==> src/rtl/pipeline_hazard_ctrl_if.sv <==
// Hazard-detection inputs and pipeline-register control outputs of the
// stall/flush controller, grouped as one bus.
interface pipeline_hazard_ctrl_if #(
  parameter int unsigned CNT_W = 16
);
  logic [4:0]       id_rs1;
  logic [4:0]       id_rs2;
  logic             id_uses_rs1;
  logic             id_uses_rs2;
  logic             ex_mem_read;
  logic [4:0]       ex_write_register;
  logic             redirect;
  logic             mem_busy;
  logic             stat_clear;
  logic             pc_enable;
  logic             if_id_enable;
  logic             id_ex_enable;
  logic             if_id_flush;
  logic             id_ex_bubble;
  logic [CNT_W-1:0] stall_cycles;

  modport master (
    output id_rs1, id_rs2, id_uses_rs1, id_uses_rs2, ex_mem_read,
           ex_write_register, redirect, mem_busy, stat_clear,
    input  pc_enable, if_id_enable, id_ex_enable, if_id_flush, id_ex_bubble,
           stall_cycles
  );

  modport slave (
    input  id_rs1, id_rs2, id_uses_rs1, id_uses_rs2, ex_mem_read,
           ex_write_register, redirect, mem_busy, stat_clear,
    output pc_enable, if_id_enable, id_ex_enable, if_id_flush, id_ex_bubble,
           stall_cycles
  );
endinterface

==> src/rtl/pipeline_hazard_ctrl.sv <==
// Stall/flush controller for the 5-stage pipeline: load-use bubbles, redirect
// flushes, memory freezes and a saturating stall-cycle statistic.
module pipeline_hazard_ctrl #(
  parameter int unsigned LU_CYCLES    = 1,
  parameter int unsigned FLUSH_CYCLES = 2,
  parameter int unsigned CNT_W        = 16
) (
  input  logic                    clk,
  input  logic                    reset,
  pipeline_hazard_ctrl_if.slave   bus
);
  typedef enum logic [1:0] {RUN, LU_STALL, FLUSH, MEM_WAIT} state_e;

  state_e           state_q, state_d;
  logic [2:0]       rem_q, rem_d;
  logic [CNT_W-1:0] cnt_q, cnt_d;
  logic             lu;
  logic             pc_en, if_id_en, id_ex_en, flush, bubble;

  assign lu = bus.ex_mem_read && (bus.ex_write_register != 5'd0) &&
              ((bus.id_uses_rs1 && (bus.id_rs1 == bus.ex_write_register)) ||
               (bus.id_uses_rs2 && (bus.id_rs2 == bus.ex_write_register)));

  always_comb begin
    state_d  = state_q;
    rem_d    = rem_q;
    pc_en    = 1'b0;
    if_id_en = 1'b0;
    id_ex_en = 1'b0;
    flush    = 1'b0;
    bubble   = 1'b0;
    if (bus.mem_busy) begin
      // LU_STALL/FLUSH keep state and rem so the sequence resumes on release
      if (state_q == RUN || state_q == MEM_WAIT) state_d = MEM_WAIT;
    end else if (bus.redirect) begin
      {pc_en, if_id_en, id_ex_en, flush, bubble} = 5'b11111;
      state_d = (FLUSH_CYCLES > 1) ? FLUSH : RUN;
      rem_d   = 3'(FLUSH_CYCLES - 1);
    end else if (state_q == FLUSH) begin
      {pc_en, if_id_en, id_ex_en, flush, bubble} = 5'b11111;
      rem_d   = rem_q - 3'd1;
      state_d = (rem_q == 3'd1) ? RUN : FLUSH;
    end else if (state_q == LU_STALL) begin
      {pc_en, if_id_en, id_ex_en, flush, bubble} = 5'b00101;
      rem_d   = rem_q - 3'd1;
      state_d = (rem_q == 3'd1) ? RUN : LU_STALL;
    end else if (lu) begin
      {pc_en, if_id_en, id_ex_en, flush, bubble} = 5'b00101;
      state_d = (LU_CYCLES > 1) ? LU_STALL : RUN;
      rem_d   = 3'(LU_CYCLES - 1);
    end else begin
      {pc_en, if_id_en, id_ex_en, flush, bubble} = 5'b11100;
      state_d = RUN;
      rem_d   = '0;
    end
    if (!reset) {pc_en, if_id_en, id_ex_en, flush, bubble} = 5'b00000;
  end

  always_comb begin
    cnt_d = cnt_q;
    if (bus.stat_clear) cnt_d = '0;
    else if (!pc_en && (cnt_q != '1)) cnt_d = cnt_q + 1'b1;
  end

  always_ff @(negedge clk or negedge reset) begin
    if (!reset) begin
      state_q <= RUN;
      rem_q   <= '0;
      cnt_q   <= '0;
    end else begin
      state_q <= state_d;
      rem_q   <= rem_d;
      cnt_q   <= cnt_d;
    end
  end

  assign bus.pc_enable    = pc_en;
  assign bus.if_id_enable = if_id_en;
  assign bus.id_ex_enable = id_ex_en;
  assign bus.if_id_flush  = flush;
  assign bus.id_ex_bubble = bubble;
  assign bus.stall_cycles = cnt_q;
endmodule

==> src/flat_wrapper.sv <==
// flat-port wrapper written by rule: the top's interface ports become plain ports
module pipeline_hazard_ctrl_flat 
#(
  parameter int unsigned LU_CYCLES    = 1,
  parameter int unsigned FLUSH_CYCLES = 2,
  parameter int unsigned CNT_W        = 16
)
  (clk, reset, bus_id_rs1, bus_id_rs2, bus_id_uses_rs1, bus_id_uses_rs2, bus_ex_mem_read, bus_ex_write_register, bus_redirect, bus_mem_busy, bus_stat_clear, bus_pc_enable, bus_if_id_enable, bus_id_ex_enable, bus_if_id_flush, bus_id_ex_bubble, bus_stall_cycles);
  pipeline_hazard_ctrl_if #(.CNT_W(CNT_W)) bus_i ();
  input  logic clk;
  input  logic reset;
  input wire logic [$bits(bus_i.id_rs1)-1:0] bus_id_rs1;
  input wire logic [$bits(bus_i.id_rs2)-1:0] bus_id_rs2;
  input wire logic [$bits(bus_i.id_uses_rs1)-1:0] bus_id_uses_rs1;
  input wire logic [$bits(bus_i.id_uses_rs2)-1:0] bus_id_uses_rs2;
  input wire logic [$bits(bus_i.ex_mem_read)-1:0] bus_ex_mem_read;
  input wire logic [$bits(bus_i.ex_write_register)-1:0] bus_ex_write_register;
  input wire logic [$bits(bus_i.redirect)-1:0] bus_redirect;
  input wire logic [$bits(bus_i.mem_busy)-1:0] bus_mem_busy;
  input wire logic [$bits(bus_i.stat_clear)-1:0] bus_stat_clear;
  output wire logic [$bits(bus_i.pc_enable)-1:0] bus_pc_enable;
  output wire logic [$bits(bus_i.if_id_enable)-1:0] bus_if_id_enable;
  output wire logic [$bits(bus_i.id_ex_enable)-1:0] bus_id_ex_enable;
  output wire logic [$bits(bus_i.if_id_flush)-1:0] bus_if_id_flush;
  output wire logic [$bits(bus_i.id_ex_bubble)-1:0] bus_id_ex_bubble;
  output wire logic [$bits(bus_i.stall_cycles)-1:0] bus_stall_cycles;
  assign bus_i.id_rs1 = bus_id_rs1;
  assign bus_i.id_rs2 = bus_id_rs2;
  assign bus_i.id_uses_rs1 = bus_id_uses_rs1;
  assign bus_i.id_uses_rs2 = bus_id_uses_rs2;
  assign bus_i.ex_mem_read = bus_ex_mem_read;
  assign bus_i.ex_write_register = bus_ex_write_register;
  assign bus_i.redirect = bus_redirect;
  assign bus_i.mem_busy = bus_mem_busy;
  assign bus_i.stat_clear = bus_stat_clear;
  assign bus_pc_enable = bus_i.pc_enable;
  assign bus_if_id_enable = bus_i.if_id_enable;
  assign bus_id_ex_enable = bus_i.id_ex_enable;
  assign bus_if_id_flush = bus_i.if_id_flush;
  assign bus_id_ex_bubble = bus_i.id_ex_bubble;
  assign bus_stall_cycles = bus_i.stall_cycles;
  pipeline_hazard_ctrl #(.LU_CYCLES(LU_CYCLES), .FLUSH_CYCLES(FLUSH_CYCLES), .CNT_W(CNT_W)) u_core (.clk(clk), .reset(reset), .bus(bus_i));
endmodule
==> config.mk <==
export PLATFORM = ihp-sg13g2
export DESIGN_NAME = pipeline_hazard_ctrl_flat
export DESIGN_NICKNAME = d
export VERILOG_FILES = /design/src/rtl/pipeline_hazard_ctrl_if.sv /design/src/rtl/pipeline_hazard_ctrl.sv /design/src/flat_wrapper.sv
export SDC_FILE = /design/constraint.sdc
export NUM_CORES = 1
export LEC_CHECK = 0
export BUFFER_PORTS_ARGS = -buffer_cell sg13g2_buf_1
export CORE_MARGIN = 35
export CORE_UTILIZATION = 45
export CTS_CLUSTER_SIZE = 4
export DETAILED_ROUTE_END_ITERATION = 7
export PLACE_DENSITY = 0.7
export SYNTH_ARGS = -nofsm -noshare
export SYNTH_HDL_FRONTEND = slang
export SYNTH_SLANG_ARGS = --single-unit
==> constraint.sdc <==
create_clock -name clk -period 1.35 [get_ports clk]
set_input_delay 0.2025 -clock clk [delete_from_list [all_inputs] [get_ports clk]]
set_output_delay 0.2025 -clock clk [all_outputs]
set_load 0.005 [all_outputs]
### After elaboration in Yosys (flattened, before gate mapping)

Cells that the tools add are included.

* bits in registers: 21
* bits in latches: 0
* bits in writable memories: 0
* memory bits (read-only): 0
* bits of input ports: 23
* word-level logic and storage cells: 54
* memories: 0

* add/subtract/negate cells: 2
* $mul: 0
* divide/modulo/power cells: 0
* order comparisons: 0
* equal/unequal tests: 8
* shifts and indexed selects: 0
* muxes and demuxes: 30
* bitwise operators: 0
* reduce and logical (&&, ||, !) cells: 11

Operators with widths (count)
* $mux W16: 2
* $mux W1: 19
* $add A16 B1 Y16 const B: 1
* $ne A16 B16 Y1 const B: 1
* $mux W2: 6
* $eq A5 B5 Y1: 2
* $mux W3: 3
* $logic_and A1 B1 Y1: 5
* $reduce_bool A5 Y1: 1
* $eq A2 B2 Y1 const B: 2
* $eq A3 B1 Y1 const B: 1
* $sub A3 B1 Y3 const B: 1
* $eq A2 B1 Y1 const B: 1
* $logic_not A2 Y1: 1
* $logic_or A1 B1 Y1: 2
* $ne A2 B1 Y1 const B: 1
* $reduce_bool A2 Y1: 1
* $logic_not A1 Y1: 1

### Logic depth before layout (Yosys ltp)

Gate-level depths: netlist of run 1.

* depth in word-level cells: 14
* depth in mapped cells: 8
* gate-level depth less buffers: 6

==> summary by stage, run 1 <==
Placed design
The quantity of I/O buffers inserted on ports is 43. Once detailed placement completed, the half-perimeter wirelength came to 5370 µm. The number of placed instances, taps included, is 236.

The worst-case setup slack after placement is -787 ps. The global placer's final weighted congestion is 0.513. The area of placed instances is 3030 µm².

Die
The count of pins on the block boundary is 44. The initial cell density of the core is 48.3%. The vertical die dimension is 143 µm. The core region is 4930 µm².

In this run the core area contains 18 standard-cell rows. The number of well-tap cells placed is 0. The die covers 20400 µm². The horizontal die dimension is 143 µm.

Logic synthesis
After synthesis, the largest family of logic cells by area is simple AND/OR/NAND/NOR gates. The simple-gate portion of the synthesized area is 24.7%. The total standard cell area after synthesis is 2380 µm².

The count of state elements after synthesis is 21. The multiplexer area fraction after synthesis is 6.10%. The average cell area after synthesis is 15.2 µm². The synthesized netlist devotes 7.32% of its cell area to XOR and XNOR gates. The number of nets in the synthesized netlist is 180. The post-synthesis cell count is 157. For this run, the register share of the synthesized area comes to 43.2%. The total of warnings raised by yosys is 1. The count of cell types in the netlist is 24. The synthesized-area fraction occupied by ao, oa, aoi and oai cells is 12.9%. The most common flop cell mapped by yosys is sg13g2_dfrbpq_1.

Pwr
The fraction of power spent switching nets is 24.3%. The internal portion of the total power is 1.24 mW. The share of total power dissipated in the clock network is 27.1%.

The share of power burned in registers is 55.1%. IR analysis of the VDD net gives a maximum drop of 4.80 mV. The total chip power is 1.63 mW. The combinational share of power is 17.8%. The power spent charging and discharging nets is 0.397 mW. Dividing total power by cell area gives a power density of 412 nW/µm². For this design the static power due to leakage is 100 nW.

Routing
The routed layout has 1639 vias. After detailed routing, the average wire length per cell comes to 26.1 µm. The aggregate routed wire length is 7860 µm. The first detailed-routing pass ran for 4 iterations. Once detail routing completed, the nets flagged for antenna violations numbered 0. The final routed DRC violation total is 0. The detailed router finished its first iteration with 106 violations. Using the TritonRoute via totals, the vias-per-cell ratio works out to 5.45.

STA
The headroom to the max-slew limit is 92.6%. The number of max-slew violations in the final report came to 0. The worst hold-check slack is 342 ps. The total setup violations reported at the end of the flow is 27. The total negative slack for setup checks is -10620 ps.

Between clock sinks in the finished design, the worst skew comes to 16.3 ps. Setup repair after global routing could not meet its margin everywhere. The count of final hold-check violations is 0. The number of max-fanout violations in the final report was 0.

The worst-case setup margin in the final layout is -601 ps. At the pin with the least slew margin, the transition time is 185 ps.

Worst setup path
The largest stage delay on the critical path is 160 ps. The most common cell type on the critical path is sg13g2_buf_2. STA classifies the critical path startpoint as a primary input. At the worst endpoint, the required time is 750 ps. The most critical setup path has its startpoint at bus_ex_write_register[4]. For the worst setup path, the data arrival time is 1360 ps. The worst setup path is of the primary input to register kind. STA classifies the critical path endpoint as a register. The critical path goes through buf_8, xor2_1, nor4_2, a22oi_1, o21ai_1, buf_2, buf_2, nand4_1, mux2_1. The launch instance of the worst register-to-register path is u_core.bus.stall_cycles[1]$_DFFE_NN0P_. In this run the worst path has a maximum fanout of 4. The slowest stage cell on the critical path is sg13g2_o21ai_1.

Clock network
Clock latency on the worst-skew pair, taken at its later pin, is 210 ps. TritonCTS built the clock tree. The worst-case clock buffer depth is 2. In this run, post-CTS hold repair placed 0 buffers. The clock tree root buffer cell is sg13g2_buf_4. The tree built by TritonCTS fans out to 21 sinks. The number of H-tree branching levels is 2.

The clock slew seen by the registers of the worst setup and hold paths is 30 ps. The total clock buffers created by CTS is 5.

Global route
The aggregate global-route resource usage is 4.94%. Global routing finished with a remaining overflow of 0. The number of antenna violations at the first check in global routing came to 0. The number of global-route vias before repair came to 1595. The first global-routing pass estimated 11000 µm of wire.

The largest net degree at the start of global routing is 9.

Finish
The number of fill cells is 186. The post-layout utilization of the core is 80.4%. The number of antenna repair diodes is 0. The most common cell after layout, fill and taps aside is sg13g2_buf_1.

At the end of the flow, the number of nets in the layout was 323. The synthesis-to-layout area growth is 66.5%. The share of final-layout standard cells stronger than drive strength 1 is 32.2%.

The area of all placed cells without fillers is 3960 µm². The library cells used most frequently in the layout, excluding fill and tap cells, are sg13g2_buf_1, sg13g2_inv_1, sg13g2_buf_2. The final instance count without filler cells is 301.

Worst hold path
The worst min-delay path startpoint is u_core.rem_q[1]$_DFFE_NN0N_. The tightest min-delay check is of the register to register type.

Run status
The run finished, with violations left. The final reports fail on setup timing.

Job
The tool flagged a number of max-cap violations equal to 0.
## flip-flops by register name, indices dropped and copies added (netlist names)
| name | count |
|---|---|
| u_core.rem_q | 3 |
| u_core.state_q | 2 |
| u_core.bus.stall_cycles | 16 |
## metal layers
metal | track usage, % | vias up | wire, µm
Metal1 | - | 844 | -
Metal4 | 0.712 | 0 | 692
Metal5 | 0 | - | 0
Metal3 | 5.84 | 77 | 2540
Metal2 | 14.2 | 718 | 4630
## power by group through the flow
stage          clock network [mW]  registers, mW  logic, mW
6_report                    0.442          0.900      0.291
5_1_grt                     0.503          0.900      0.315
4_1_cts                     0.430          0.899      0.239
3_5_place_dp               0.0694          0.905      0.194
3_3_place_gp               0.0694          0.902      0.184
2_1_floorplan              0.0694          0.903     0.0977
## Yosys cell counts (2+ instances only)
master	instances	area [µm²]
sg13g2_nor4_1	3	32.7
sg13g2_a21o_1	8	102
sg13g2_nor2_1	13	94.3
sg13g2_and4_1	4	58.1
sg13g2_o21ai_1	5	45.4
sg13g2_nand3_1	10	90.7
sg13g2_nor2b_1	9	81.6
sg13g2_a21oi_1	14	127
sg13g2_mux2_1	8	145
sg13g2_xor2_1	8	116
sg13g2_inv_1	17	92.5
sg13g2_a22oi_1	3	32.5
sg13g2_buf_1	5	36.3
sg13g2_nand4_1	6	65.3
sg13g2_nand2_1	3	21.8
sg13g2_nand2b_1	2	18.1
sg13g2_and2_1	8	72.6
sg13g2_dfrbpq_1	21	1030
sg13g2_xnor2_1	4	58.1
sg13g2_nor3_1	2	18.1
## layout make-up
class,instances,area (µm²),area share (%)
flip-flops and latches,21,1050,26.6
clock inverters,24,131,3.30
inverters,16,92.5,2.34
multi-input cells,113,1310,33.2
clock buffers,5,72.6,1.83
repair buffers,122,1300,32.8
## worst paths after layout
check	depth (start not counted)	end	slack (ps)
min reg2reg	2	u_core.rem_q[1]$_DFFE_NN0N_	340
min in group asynchronous	2	u_core.bus.stall_cycles[4]$_DFFE_NN0P_	1060
max in group asynchronous	3	u_core.rem_q[0]$_DFFE_NN0N_	60
max	9	u_core.bus.stall_cycles[5]$_DFFE_NN0P_	-600
max reg2reg	7	u_core.bus.stall_cycles[13]$_DFFE_NN0P_	-40
min	2	u_core.rem_q[1]$_DFFE_NN0N_	340
## logic make-up after synthesis
logic type                count (synthesis)
and+or+nand+nor                          63
AOI/OAI and AO/OA                        30
buffers and inverters                    23
DFF                                      21
xor gates and xnor gates                 12
muxes                                     8
## worst max-delay path, delay by kind of cell
kind / cells / cell delay [ps]
AO/OA/AOI/OAI: 2 / 310
AND/OR/NAND/NOR: 2 / 280
multiplexers: 1 / 160
buffers and inverters: 3 / 290
XOR/XNOR: 1 / 110
## timing repair
item | in CTS | in global routing
gates resized for setup | 58 | 40
pin swaps | 19 | 7
gates cloned | 0 | 0
setup buffers | 47 | 10
endpoints found under the setup margin | 52 | 45
No activity file was read; power rests on OpenSTA's default activity.
==> inputs of run 2 (changes only) <==
--- a/config.mk
+++ b/config.mk
@@ -14,3 +14,4 @@
 export SYNTH_ARGS = -nofsm -noshare
 export SYNTH_HDL_FRONTEND = slang
 export SYNTH_SLANG_ARGS = --single-unit
+export TNS_END_PERCENT = 1
==> summary by stage, run 2 (synthesized netlist as in run 1, its figures left out) <==
Run status
Run status: complete, but fails checks (unchanged). Violations in the final reports: setup timing (unchanged).

Clock network
The clock slew seen by the registers of the worst setup and hold paths is 30 ps (about the same). The TritonCTS clock tree is done (unchanged). The worst-case clock buffer depth is 2 (unchanged). The clock net sink count is 21 (unchanged). The number of H-tree branching levels is 2 (unchanged). The total clock buffers created by CTS is 5 (unchanged).

The clock latency on the worst-skew pair was 200 ps (was 210 ps). The post-cts hold buffer count is 0 (unchanged). The clock tree root buffer cell is sg13g2_buf_4 (unchanged).

STA
The headroom to the max-slew limit came to 92.6% (about the same). The worst-case setup margin in the final layout is -543 ps (was -601 ps). The clock skew was 17.6 ps (was 16.3 ps). The number of max-slew violations in the final report came to 0 (unchanged). The count of final hold-check violations is 0 (unchanged). The number of max-fanout violations in the final report is 0 (unchanged).

RSZ-0062 raised after global routing: yes (unchanged). The actual transition at the worst max-transition pin is 185 ps (about the same). The total setup violations reported at the end of the flow came to 30 (was 27).

Global route
The global-route wire length before repair is 10200 µm (was 11000 µm). The number of antenna violations at the first check in global routing came to 0 (unchanged). The aggregate global-route resource usage is 4.50% (was 4.94%).

The number of global-route vias before repair is 1477 (was 1595). The global route total overflow is 0 (unchanged). The largest net degree at the start of global routing was 9 (unchanged).

Worst setup path
The data required time at the worst endpoint was 760 ps (was 750 ps). The largest stage delay on the critical path came to 170 ps (was 160 ps). The category of the critical setup timing path is primary input to register (unchanged).

The startpoint type of the worst setup path was a primary input (unchanged). Series of cell instances along the critical path: buf_1, xor2_1, nor4_2, a22oi_1, o21ai_1, buf_4, nand4_1, mux2_1 (was buf_8, xor2_1, nor4_2, a22oi_1, o21ai_1, buf_2, buf_2, nand4_1, mux2_1). The arrival time at the worst endpoint is 1300 ps (was 1360 ps). The endpoint type of the worst setup path is a register (unchanged). The highest net fanout along the worst path came to 8 (was 4). The slowest stage cell on the critical path is sg13g2_a22oi_1 (was sg13g2_o21ai_1).

Pwr
The maximum ir drop on the vdd rail came to 4.12 mV (was 4.80 mV). The total chip power came to 1.61 mW (was 1.63 mW). The total power divided by cell area is 444 nW/µm² (was 412 nW/µm²). The leakage power summed over all cells is 113 nW (was 100 nW).

Finish
Top library cells by usage in the layout, fill and taps aside: sg13g2_buf_1, sg13g2_inv_1, sg13g2_buf_2 (unchanged). The flip-flop count of the largest register, all copies and words added is 16 (unchanged). The synthesis-to-layout area growth is 52.2% (was 66.5%). The number of antenna repair diodes is 0 (unchanged). The number of fill cells is 221 (was 186).

The share of final-layout standard cells stronger than drive strength 1 is 29.6% (was 32.2%). The most common cell after layout, fill and taps aside was sg13g2_buf_1 (unchanged). The area of all placed cells without fillers is 3620 µm² (was 3960 µm²). The net count reported at finish is 289 (was 323).

Routing
The count of vias placed by the detailed router was 1481 (was 1639). The residual antenna-violating net count after detailed routing is 0 (unchanged). The number of violations reported at the end of detailed-routing iteration 0 was 97 (was 106). The number of iterations in the first detailed-routing pass is 4 (unchanged).

The final routed DRC violation total is 0 (unchanged). The average via count per standard cell came to 5.55 (was 5.45). The average detailed-routed wire length per instance is 25.6 µm (was 26.1 µm). The aggregate routed wire length is 6830 µm (was 7860 µm).

Die
The horizontal die dimension was 143 µm (unchanged). The number of well-tap cells placed is 0 (unchanged). The initial cell density of the core is 48.3% (unchanged). The placeable core region is 4930 µm² (unchanged). The vertical die dimension is 143 µm (unchanged). The die area was 20400 µm² (unchanged). The placement row count was 18 (unchanged). The count of pins on the block boundary is 44 (unchanged).

Placed design
The HPWL after detailed placement is 5100 µm (was 5370 µm). The global placer's final weighted congestion is 0.512 (was 0.513). The quantity of I/O buffers inserted on ports is 43 (unchanged). The area of placed instances is 3010 µm² (was 3030 µm²).

Job
The number of maximum-capacitance constraint violations is 0 (unchanged).

Worst hold path
The type of the tightest min-delay check is register to register (unchanged).
run 2: final timing paths:
check,start,end,slack (ps),cells past startpoint
worst max-delay path,bus_id_rs1[2],u_core.bus.stall_cycles[2]$_DFFE_NN0P_,-540,8
max in group asynchronous,reset,u_core.rem_q[0]$_DFFE_NN0N_,90,3
worst min register to register,u_core.bus.stall_cycles[15]$_DFFE_NN0P_,u_core.bus.stall_cycles[15]$_DFFE_NN0P_,310,2
min in group asynchronous,reset,u_core.bus.stall_cycles[1]$_DFFE_NN0P_,1040,2
worst max register to register,u_core.bus.stall_cycles[1]$_DFFE_NN0P_,u_core.bus.stall_cycles[14]$_DFFE_NN0P_,-50,7
worst min-delay path,u_core.bus.stall_cycles[15]$_DFFE_NN0P_,u_core.bus.stall_cycles[15]$_DFFE_NN0P_,310,2
run 2: repair_timing:
item                                   CTS  global route
pin swaps                               20             4
gates resized for setup                 69            14
setup buffers                            3             0
endpoints found under the hold margin    0             0
setup endpoints to repair               51            45
run 2: routing by layer:
layer	up-vias	track usage (%)	wire, µm
Metal5	-	0	20
Metal4	2	0.134	311
Metal3	48	5.44	2200
Metal2	660	13.3	4300
Metal1	771	-	-
run 2: power by group:
part	total (mW)	internal [mW]	switching, mW
clock	0.442	0.192	0.250
sequential	0.901	0.884	0.0170
combinational	0.265	0.152	0.113
run 2: per-stage QoR:
| step | cells | TNS [ps] | utilization [%] | worst slack (ps) | hold WS (ps) |
|---|---|---|---|---|---|
| 2_1_floorplan | 157 | -8100 | - | -517 | 287 |
| 3_3_place_gp | 236 | -15490 | 61.0 | -669 | 303 |
| 3_5_place_dp | 236 | -17820 | 61.0 | -767 | 309 |
| 4_1_cts | 267 | -9330 | 71.4 | -516 | 311 |
| 5_1_grt | 267 | -11910 | 73.5 | -598 | 325 |
| 6_report | 267 | -10130 | 73.5 | -543 | 311 |
run 2: cell type report:
type	instances	area [µm²]	area share, %
clock buffers	5	72.6	2.00
clock inverters	24	131	3.61
inverters	16	98.0	2.70
multi-input cells	113	1260	34.8
flip-flops and latches	21	1060	29.2
repair buffers	88	1000	27.7
run 2: critical path: cells and delay by family:
family | cells | cell delay, ps
xor+xnor | 1 | 120
simple gates | 2 | 290
buf+inv | 2 | 230
compound gates | 2 | 300
mux | 1 | 160
==> inputs of run 3 (changes only) <==
--- a/config.mk
+++ b/config.mk
@@ -6,11 +6,12 @@
 export NUM_CORES = 1
 export LEC_CHECK = 0
 export BUFFER_PORTS_ARGS = -buffer_cell sg13g2_buf_1
-export CORE_MARGIN = 35
+export CORE_MARGIN = 17
 export CORE_UTILIZATION = 45
 export CTS_CLUSTER_SIZE = 4
 export DETAILED_ROUTE_END_ITERATION = 7
 export PLACE_DENSITY = 0.7
+export RECOVER_POWER = 100
 export SYNTH_ARGS = -nofsm -noshare
 export SYNTH_HDL_FRONTEND = slang
 export SYNTH_SLANG_ARGS = --single-unit
==> summary by stage, run 3 (synthesized netlist as in run 1, its figures left out) <==
Run status
Run status: complete, but fails checks (unchanged). Violations in the final reports: setup timing (unchanged).

Die
The placeable core region is 4900 µm² (was 4930 µm²). The vertical die dimension was 107 µm (was 143 µm). The die area is 11400 µm² (was 20400 µm²).

The count of pins on the block boundary was 44 (unchanged). The placement row count is 18 (unchanged). The number of well-tap cells placed was 0 (unchanged). The initial cell density of the core is 48.6% (was 48.3%). The horizontal die dimension came to 107 µm (was 143 µm).

Routing
The amount of wire on Metal4 after detailed routing is 150 µm (was 311 µm). The average detailed-routed wire length per instance is 22.2 µm (was 25.6 µm). The count of vias placed by the detailed router is 1516 (was 1481). The number of iterations in the first detailed-routing pass came to 4 (unchanged). The average via count per standard cell came to 5.51 (was 5.55).

The number of violations reported at the end of detailed-routing iteration 0 is 75 (was 97). The routed length on Metal2 was 3780 µm (was 4300 µm). The final routed DRC violation total is 0 (unchanged). The routed wire length on Metal3 is 2180 µm (was 2200 µm). The residual antenna-violating net count after detailed routing is 0 (unchanged). The aggregate routed wire length came to 6110 µm (was 6830 µm). The top routing layer in use was Metal4 (was Metal5).

Pwr
The total power divided by cell area is 441 nW/µm² (was 444 nW/µm²). The leakage power summed over all cells is 106 nW (was 113 nW). The maximum ir drop on the vdd rail came to 4.71 mV (was 4.12 mV).

Finish
The flip-flop count of the largest register, all copies and words added was 16 (unchanged). The number of fill cells is 246 (was 221). The most common cell after layout, fill and taps aside is sg13g2_buf_1 (unchanged). The post-layout utilization of the core was 72.7% (was 73.5%). Top library cells by usage in the layout, fill and taps aside: sg13g2_buf_1, sg13g2_inv_1, sg13g2_buf_2 (unchanged). The final instance count without filler cells came to 275 (was 267). The share of final-layout standard cells stronger than drive strength 1 is 27.3% (was 29.6%). The synthesis-to-layout area growth is 49.5% (was 52.2%). The number of antenna repair diodes came to 0 (unchanged). The net count reported at finish is 297 (was 289). The area of all placed cells without fillers is 3560 µm² (was 3620 µm²).

Worst setup path
The endpoint type of the worst setup path is a register (unchanged). The data required time at the worst endpoint is 750 ps (was 760 ps). The highest net fanout along the worst path is 4 (was 8). The register-to-register path setup slack is 0 ps (was -50 ps). The depth of the worst register-to-register path is 7 (unchanged).

The launching element of the worst setup path is bus_ex_write_register[0] (was bus_id_rs1[2]). The startpoint type of the worst setup path is a primary input (unchanged). The critical register-to-register path endpoint was u_core.bus.stall_cycles[14]$_DFFE_NN0P_ (unchanged). The launch instance of the worst register-to-register path was u_core.bus.stall_cycles[2]$_DFFE_NN0P_ (was u_core.bus.stall_cycles[1]$_DFFE_NN0P_).

The category of the critical setup timing path is primary input to register (unchanged). The arrival time at the worst endpoint was 1280 ps (was 1300 ps).

STA
The worst hold-check slack is 292 ps (was 311 ps). The number of max-slew violations in the final report is 0 (unchanged). The count of final hold-check violations is 0 (unchanged). RSZ-0062 raised after global routing: yes (unchanged).

The worst-case setup margin in the final layout is -528 ps (was -543 ps). The headroom to the max-slew limit was 92.1% (was 92.6%). The clock skew is 6.91 ps (was 17.6 ps). The number of max-fanout violations in the final report is 0 (unchanged). The total setup violations reported at the end of the flow is 38 (was 30). The actual transition at the worst max-transition pin is 199 ps (was 185 ps).

Global route
The global route total overflow is 0 (unchanged). The aggregate global-route resource usage is 7.47% (was 4.50%). The number of antenna violations at the first check in global routing came to 0 (unchanged).

The global-route wire length before repair came to 9320 µm (was 10200 µm). The number of global-route vias before repair is 1468 (was 1477). The largest net degree at the start of global routing is 9 (unchanged).

Worst hold path
The worst min-delay path startpoint is u_core.bus.stall_cycles[6]$_DFFE_NN0P_ (was u_core.bus.stall_cycles[15]$_DFFE_NN0P_). The end point of the worst hold path is u_core.bus.stall_cycles[6]$_DFFE_NN0P_ (was u_core.bus.stall_cycles[15]$_DFFE_NN0P_). The count of cells along the worst hold path came to 2 (unchanged).

The type of the tightest min-delay check is register to register (unchanged).

Clock network
The worst-case clock buffer depth is 2 (unchanged). The clock tree root buffer cell is sg13g2_buf_4 (unchanged). The number of H-tree branching levels is 2 (unchanged). The post-cts hold buffer count was 0 (unchanged). The clock slew seen by the registers of the worst setup and hold paths came to 30 ps (about the same). The clock latency on the worst-skew pair is 200 ps (about the same).

The clock net sink count was 21 (unchanged). The TritonCTS clock tree is done (unchanged). The total clock buffers created by CTS is 5 (unchanged).

Placed design
The cell count after placement is 235 (was 236). The HPWL after detailed placement was 4510 µm (was 5100 µm). The worst-case setup slack after placement is -755 ps (was -767 ps). The quantity of I/O buffers inserted on ports came to 43 (unchanged).

The area of placed instances is 3010 µm² (about the same). The global placer's final weighted congestion was 0.473 (was 0.512).

Job
The number of maximum-capacitance constraint violations is 0 (unchanged).
run 3: cell count changes in the layout (fill, tap and decap cells not counted), moves of 2 or more:
cell / change
sg13g2_inv_2: +3
sg13g2_inv_4: -2
sg13g2_buf_8: -5
sg13g2_buf_2: +2
sg13g2_buf_1: +13
run 3: through the flow:
| step | power (mW) | setup TNS (ps) |
|---|---|---|
| 2_1_floorplan | 1.06 | -8100 |
| 3_3_place_gp | 1.15 | -15350 |
| 3_5_place_dp | 1.16 | -16910 |
| 4_1_cts | 1.55 | -8780 |
| 5_1_grt | 1.66 | -12110 |
| 6_report | 1.57 | -10180 |
run 3: power by group:
part,switching (mW),internal (mW),total [mW]
clock network,0.231,0.192,0.423
logic,0.115,0.133,0.248
registers,0.0160,0.884,0.900
total,0.362,1.21,1.57
run 3: cell type report:
cell class                 count  area (µm²)  share of cell area (%)
multi-input combinational    113        1270                    35.7
sequential                    21        1060                    29.7
inverter                      16        92.5                    2.60
timing repair buffer          96         938                    26.4
clock buffer                   5        72.6                    2.04
clock inverter                24         131                    3.67
run 3: worst max path at each step:
| stage | to | cells after the start | slack (ps) |
|---|---|---|---|
| CTS | u_core.bus.stall_cycles[4]$_DFFE_NN0P_ | 9 | -490 |
| finish | u_core.bus.stall_cycles[5]$_DFFE_NN0P_ | 8 | -530 |
| global placement | u_core.bus.stall_cycles[3]$_DFFE_NN0P_ | 8 | -710 |
| detailed placement | u_core.bus.stall_cycles[2]$_DFFE_NN0P_ | 8 | -750 |
| floorplan | u_core.bus.stall_cycles[10]$_DFFE_NN0P_ | 7 | -520 |
| global route | u_core.bus.stall_cycles[4]$_DFFE_NN0P_ | 9 | -570 |
run 3: critical path, stage by stage:
cell	delay, ps
sg13g2_buf_16	60
sg13g2_xor2_1	110
sg13g2_nor4_2	160
sg13g2_a22oi_1	140
sg13g2_o21ai_1	160
sg13g2_buf_2	130
sg13g2_nand4_1	140
sg13g2_mux2_1	170
run 3: per-layer routing:
| layer | global-route usage [%] | vias up |
|---|---|---|
| Metal1 | - | 790 |
| Metal4 | 0 | 0 |
| Metal5 | 0 | - |
| Metal3 | 9.49 | 39 |
| Metal2 | 21.9 | 687 |
run 3: timing repair:
item | CTS | global route
resized for setup | 56 | 19
setup buffers | 8 | 4
setup endpoints to repair | 44 | 39
pin swaps | 25 | 7
hold endpoints to repair | 0 | 0
